==> src/rtl/fixed_dot3.sv <==
// fixed_dot3: signed fixed-point 3-component dot product built on one shared multiplier over three cycles.
// Optional macro FIXED_DOT3_SAT_EN saturates the rescaled result; the default build wraps it to WIDTH bits.
`ifndef WIDTH
`define WIDTH 32
`endif
`ifndef Q_BITS
`define Q_BITS 16
`endif

module fixed_dot3 #(
  parameter int WIDTH  = `WIDTH,
  parameter int Q_BITS = `Q_BITS
) (
  input  logic             clk,
  input  logic             rst,
  input  logic             start,
  input  logic [WIDTH-1:0] ax,
  input  logic [WIDTH-1:0] ay,
  input  logic [WIDTH-1:0] az,
  input  logic [WIDTH-1:0] bx,
  input  logic [WIDTH-1:0] by,
  input  logic [WIDTH-1:0] bz,
  output logic             busy,
  output logic             valid,
  output logic [WIDTH-1:0] result
);

  localparam int PROD_W = 2 * WIDTH;
  localparam int ACC_W  = 2 * WIDTH + 2;

  typedef enum logic [2:0] {IDLE, MUL0, MUL1, MUL2, ACC, DONE} state_t;

  state_t                    state_reg;
  logic                      accept;
  logic [WIDTH-1:0]          a_in  [3];
  logic [WIDTH-1:0]          b_in  [3];
  logic [WIDTH-1:0]          a_op  [3];
  logic [WIDTH-1:0]          b_op  [3];
  logic [WIDTH-1:0]          mul_a;
  logic [WIDTH-1:0]          mul_b;
  logic [PROD_W-1:0]         prod_next;
  logic [PROD_W-1:0]         prod_reg;
  logic signed [ACC_W-1:0]   prod_ext;
  logic signed [ACC_W-1:0]   acc_reg;
  logic [WIDTH-1:0]          result_next;

  assign a_in[0] = ax;
  assign a_in[1] = ay;
  assign a_in[2] = az;
  assign b_in[0] = bx;
  assign b_in[1] = by;
  assign b_in[2] = bz;

  // A new op is taken when idle or in the final cycle of the previous op.
  assign accept = start && ((state_reg == IDLE) || (state_reg == DONE));

  genvar gi;
  generate
    for (gi = 0; gi < 3; gi++) begin : g_opnd
      logic [WIDTH-1:0] a_reg;
      logic [WIDTH-1:0] b_reg;

      always_ff @(posedge clk) begin
        if (rst) begin
          a_reg <= '0;
          b_reg <= '0;
        end else if (accept) begin
          a_reg <= a_in[gi];
          b_reg <= b_in[gi];
        end
      end

      assign a_op[gi] = a_reg;
      assign b_op[gi] = b_reg;
    end
  endgenerate

  always_comb begin
    mul_a = a_op[0];
    mul_b = b_op[0];
    case (state_reg)
      MUL1: begin
        mul_a = a_op[1];
        mul_b = b_op[1];
      end
      MUL2: begin
        mul_a = a_op[2];
        mul_b = b_op[2];
      end
      default: ;
    endcase
  end

  // Sign-extending both operands keeps the low PROD_W bits of the product exact for signed inputs.
  assign prod_next = {{WIDTH{mul_a[WIDTH-1]}}, mul_a} * {{WIDTH{mul_b[WIDTH-1]}}, mul_b};
  assign prod_ext  = {{2{prod_reg[PROD_W-1]}}, prod_reg};

`ifdef FIXED_DOT3_SAT_EN
  localparam logic signed [ACC_W-1:0] SAT_MAX = {{(ACC_W-WIDTH+1){1'b0}}, {(WIDTH-1){1'b1}}};
  localparam logic signed [ACC_W-1:0] SAT_MIN = {{(ACC_W-WIDTH+1){1'b1}}, {(WIDTH-1){1'b0}}};

  logic signed [ACC_W-1:0] scaled;

  assign scaled = acc_reg >>> Q_BITS;

  always_comb begin
    result_next = scaled[WIDTH-1:0];
    if (scaled > SAT_MAX) begin
      result_next = {1'b0, {(WIDTH-1){1'b1}}};
    end else if (scaled < SAT_MIN) begin
      result_next = {1'b1, {(WIDTH-1){1'b0}}};
    end
  end
`else
  // Wrapped rescale is just the Q-aligned slice of the accumulator.
  assign result_next = acc_reg[WIDTH+Q_BITS-1:Q_BITS];
`endif

  always_ff @(posedge clk) begin
    if (rst) begin
      state_reg <= IDLE;
      busy      <= 1'b0;
      valid     <= 1'b0;
      result    <= '0;
      prod_reg  <= '0;
      acc_reg   <= '0;
    end else begin
      valid <= 1'b0;
      case (state_reg)
        IDLE: begin
          if (accept) begin
            state_reg <= MUL0;
            busy      <= 1'b1;
          end
        end
        MUL0: begin
          prod_reg  <= prod_next;
          state_reg <= MUL1;
        end
        MUL1: begin
          prod_reg  <= prod_next;
          acc_reg   <= prod_ext;
          state_reg <= MUL2;
        end
        MUL2: begin
          prod_reg  <= prod_next;
          acc_reg   <= acc_reg + prod_ext;
          state_reg <= ACC;
        end
        ACC: begin
          acc_reg   <= acc_reg + prod_ext;
          state_reg <= DONE;
        end
        DONE: begin
          result <= result_next;
          valid  <= 1'b1;
          if (accept) begin
            state_reg <= MUL0;
            busy      <= 1'b1;
          end else begin
            state_reg <= IDLE;
            busy      <= 1'b0;
          end
        end
        default: begin
          state_reg <= IDLE;
          busy      <= 1'b0;
        end
      endcase
    end
  end

endmodule

==> config.mk <==
export PLATFORM = ihp-sg13g2
export DESIGN_NAME = fixed_dot3
export DESIGN_NICKNAME = d
export VERILOG_FILES = /design/src/rtl/fixed_dot3.sv
export SDC_FILE = /design/constraint.sdc
export NUM_CORES = 2
export LEC_CHECK = 0
export BUFFER_PORTS_ARGS = -buffer_cell sg13g2_buf_4
export CAP_MARGIN = 30
export CORE_MARGIN = 30
export CORE_UTILIZATION = 49
export CTS_BUF_LIST = sg13g2_buf_4
export DETAILED_ROUTE_END_ITERATION = 7
export PLACE_DENSITY = 0.64
export SLEW_MARGIN = 20
export SYNTH_ARGS = -nofsm -noshare
export SYNTH_HDL_FRONTEND = slang
export SYNTH_SLANG_ARGS = --single-unit
==> constraint.sdc <==
create_clock -name clk -period 5.7 [get_ports clk]
set_input_delay 0.855 -clock clk [delete_from_list [all_inputs] [get_ports clk]]
set_output_delay 0.855 -clock clk [all_outputs]
set_load 0.05 [all_outputs]
# After elaboration in Yosys (flattened, before gate mapping)
# Cells that the tools add are included.
# totals
ff_bits,359
elab_cells,39
# op_classes
n_addsub,1
multipliers,1
eq_ne,6
mux,10
bitwise,1
reduce_logical,8
# op_table
op,n
one-hot mux 66 bit (2 select lines),1
one-hot mux 32 bit (2 select lines),2
adder 66 x 64 -> 66 bit,1
multiplier 32 x 32 -> 64 bit,1
one-hot mux 3 bit (6 select lines),1
equality test 3 x 2 -> 1 bit (second input constant),2
equality test 3 bit (second input constant),2
two-way mux 1 bit,4
OR reduction 4 bit,1
equality test 3 x 1 -> 1 bit (second input constant),1
zero test 3 bit,1
two-way mux 3 bit,1
one-hot mux 1 bit (3 select lines),1
OR reduction 3 bit,1
!= test 2 bit (second input constant),1
AND reduction 2 bit,1
nonzero test 2 bit,1
OR reduction 2 bit,1
logical AND 1 bit,1
logical OR 1 bit,1
NOT 1 bit,1

# Logic depth before layout (Yosys ltp)
# logic_depth
ltp_word,5
depth_mapped,53
ltp_nobuf,38

# Worst setup path before layout
# Ideal clock, no wire load.
# synth_path
path_kind,flip-flop to flip-flop
start,register state_reg[1]
end,register prod_reg[46]
setup_ns,0.125
arrival_time_ns,5.607
path_slack_ns,-0.031
path_stages_with_launch,49
period_less_slack_ns,5.731
cell_sequence,dfrbpq_1 buf_8 nor2b_2 buf_8 buf_16 mux2_2 buf_8 buf_16 nand2_2 xor2_1 buf_4 mux2_1 or4_1 o21ai_1 a21oi_2 nor4_1 a21o_2 nand4_1 [13 not listed] a21oi_2 or2_1 buf_4 o21ai_1 nand3_1 a221oi_1 buf_2 a21o_2 a21o_1 a221oi_1 o21ai_1 nand3_1 a221oi_1 o21ai_1 a221oi_1 nor3_1 nand3b_1 a21oi_2
# synth_between
elab_chain_cells,3
word_cells_on_any_way,7
classes_between,mul: 1; eq/ne: 3; mux: 2; reduce/logical: 1
# synth_lines
item,line,text
start: declaration,33,state_t state_reg;
start signal: assignment,121,state_reg <= IDLE;
start signal: assignment,132,state_reg <= MUL0;
start signal: assignment,138,state_reg <= MUL1;
equality test 3 x 2 -> 1 bit,"81, 129",
one-hot mux 32 bit (2 select lines),81,case (state_reg)
multiplier 32 x 32 -> 64 bit,95,"assign prod_next = {{WIDTH{mul_a[WIDTH-1]}}, mul_a} * {{WIDTH{mul_b[WIDTH-1]}}, mul_b};"
end signal: assignment,137,prod_reg <= prod_next;
end signal: assignment,141,prod_reg <= prod_next;
end signal: assignment,146,prod_reg <= prod_next;
end: declaration,42,logic [PROD_W-1:0] prod_reg;
# Parallel ways exist; a longest one is shown, timed or not.
# A chain may end at the register's enable or synchronous reset.

# Worst setup path after layout
# Same ends and word-level chain as after synthesis.

==> metrics.yaml <==
placed_design:
  dp_hpwl_mm: 217.0
  gp_congestion: 0.5446
  place_ws_ns: -0.8209
  port_buffers: 228
worst_setup_path:
  required_ns: 6.08
  critPathMaxFanout: 8
  cpMostUsedCell: "o21ai_1"
  cpMaxStageDelayCell: "a221oi_1"
  crit_start: "state_reg[1]"
  critical_path_arrival_ns: 6.99
  cp-end-kind: "flop"
  critPathKind: "reg2reg"
  r2r_start: "state_reg[1]"
  slowest_delay_ns: 0.26
  startpoint_type: "flop"
sta:
  hold_violations: 0
  setup_viol: 15
  slew_headroom_pct: 70.58
  fmax_ghz: 0.1511
  period_share_pct: 116.1
  drv_fanout: 1
  slew_viol_final: 0
  fin_ws_ns: -0.9177
  fin_worst_skew_ns: 0.07074
  worst_pin_slew_ns: 0.7377
  period_needed_ns: 6.618
  rsz0062_at_grt: "true"
synth:
  synth_top_cell_by_area: "xnor2_1"
  synthCells: 9230
  yosysTopAreaCellShare_pct: 18.33
  yosysMostFrequentCell: "nand2_1"
  synth_area_um2: 106000
  yosys-top-cells-count: "nand2_1 (1967), xnor2_1 (1338), o21ai_1 (750), a21oi_1 (744), nor2_1 (691)"
  yosysUniqueCellTypes: 42
  ys_top_cells_by_area: "xnor2_1 (18%), dfrbpq_1 (15%), nand2_1 (13%)"
  yosys_warnings: 1
  ys_seq_area_share_pct: 15.02
  synthFlopType: "dfrbpq_1"
  ys_ff_latch: 325
  postSynthAreaPerCell_um2: 11.48
min_path:
  holdCritStartpoint: "g_opnd[1].a_reg[23]"
  min-delay-path-class: "reg2reg"
route:
  drtPass1Iterations: 5
  wl_per_cell_um: 21.16
  route.vias.total: 65930
  vias_per_cell: 5.473
  drt_iter0_drc: 3473
  drcViolationCount: 0
  ant_nets: 0
  totalWireLength_mm: 254.9
finish:
  final_util_pct: 60.17
  drive_gt1_share_pct: 7.596
  final_nets: 12210
  syn_to_final_growth_pct: 21.66
  antenna_cells: 0
  nFillCells: 12530
global_routing:
  grt_max_degree: 17
  grt_pass1_wl_mm: 395.7
  grt_use_total_pct: 11.62
  first_global_vias: 63080
  grt-ovfl-total: 0
  antenna_found_initial: 2
die:
  die-area_um2: 275700
  die_width_um: 525.1
  taps: 0
  start_util_pct: 49.46
  pin_count: 229
  rows: 122
  core_area_um2: 214300
  chipHeight_um: 525.1
clock_network:
  clock_latency_ns: 0.56
  clock-sinks: 325
  path_clk_slew_ns: 0.04
  clockBufferDepth: 3
  cts_tree: "done"
  cts-htree-levels: 4
  clock-root-buffer: "buf_4"
  cts_buffers: 76
run:
  drv_cap: 0
power_and_ir_drop:
  power.density_nw_per_um2: 125.3
  ir_worst_vdd_mv: 9.853
  p_leak_uw: 5.902
run_status:
  outcome: "complete, but fails checks"
  violations: "max-fanout violations, negative setup slack"
-- cells by family (layout without fill, tap and decap cells) --
group | after synthesis | in the layout | share of synthesized area, %
simple gates | 3745 | 3745 | 28.22
other cells | 1 | 325 | 0.006848
mux | 197 | 197 | 3.398
buf+inv | 1219 | 3711 | 10.81
compound gates | 1988 | 1988 | 18.50
flops | 325 | 325 | 15.02
xor+xnor | 1755 | 1755 | 24.04
-- what timing repair did --
item                       CTS  global route
hold buffers                 0             0
setup endpoints to repair   12            27
pin swaps                  229           237
gates resized for setup    137           108
setup buffers              246           112
-- layout make-up --
class / count / area [µm²] / share of cell area (%)
timing repair buffer: 3355 / 28780 / 22.32
sequential: 325 / 15930 / 12.35
inverter: 245 / 1334 / 1.034
multi-input combinational: 7685 / 79170 / 61.40
clock buffer: 81 / 1176 / 0.9119
clock inverter: 30 / 190.5 / 0.1478
tie: 325 / 2359 / 1.829
-- worst paths after layout --
kind	end	slack (ns)	cells past startpoint
worst min-delay path	g_opnd[1].a_reg[23]	0.30	2
worst min register to register	g_opnd[1].a_reg[23]	0.30	2
worst max-delay path	prod_reg[46]	-0.92	47
worst max register to register	prod_reg[46]	-0.92	47
-- through the flow --
step / cell area [µm²] / total power (µW) / instances / hold WS (ns) / TNS (ns)
2_1_floorplan: 108300 / 11230 / 9554 / 0.2755 / 0
3_3_place_gp: 124000 / 14150 / 11630 / 0.2858 / -4.453
3_5_place_dp: 124000 / 14460 / 11630 / 0.2901 / -5.802
4_1_cts: 127900 / 16060 / 11980 / 0.3031 / -6.153
5_1_grt: 128900 / 17470 / 12050 / 0.3160 / -16.22
6_report: 128900 / 16150 / 12050 / 0.3008 / -7.499
-- where the power goes --
group | total [µW] | internal [µW] | switching (µW)
Combinational | 11300 | 5020 | 6240
Clock | 1170 | 542 | 621
Sequential | 3720 | 3540 | 186
Total | 16200 | 9100 | 7050
-- metal layers --
metal / vias up / routed length [µm] / global-route usage (%)
Metal1: 35330 / - / -
Metal2: 28650 / 124300 / 26.74
Metal3: 1935 / 118000 / 20.03
Metal4: 16 / 12370 / 0.2914
Metal5: - / 172 / 0
-- worst max-delay path: cells and delay by family, from the launching register on --
family          cells  cell delay [ns]
simple gates       11             1.44
buf+inv             9             1.02
mux                 2             0.43
compound gates     24             3.24
xor+xnor            1             0.11
flops               1             0.19
-- cells in the final DEF, fill, tap and decap left out, types with 323 or more instances in the layout --
| master | instances |
|---|---|
| buf_1 | 2707 |
| nand2_1 | 1941 |
| xnor2_1 | 1338 |
| o21ai_1 | 750 |
| a21oi_1 | 709 |
| nor2_1 | 677 |
| xor2_1 | 417 |
| buf_4 | 355 |
| tiehi | 325 |
| dfrbpq_1 | 323 |
Note: power is estimated with default switching activity, not from simulation.
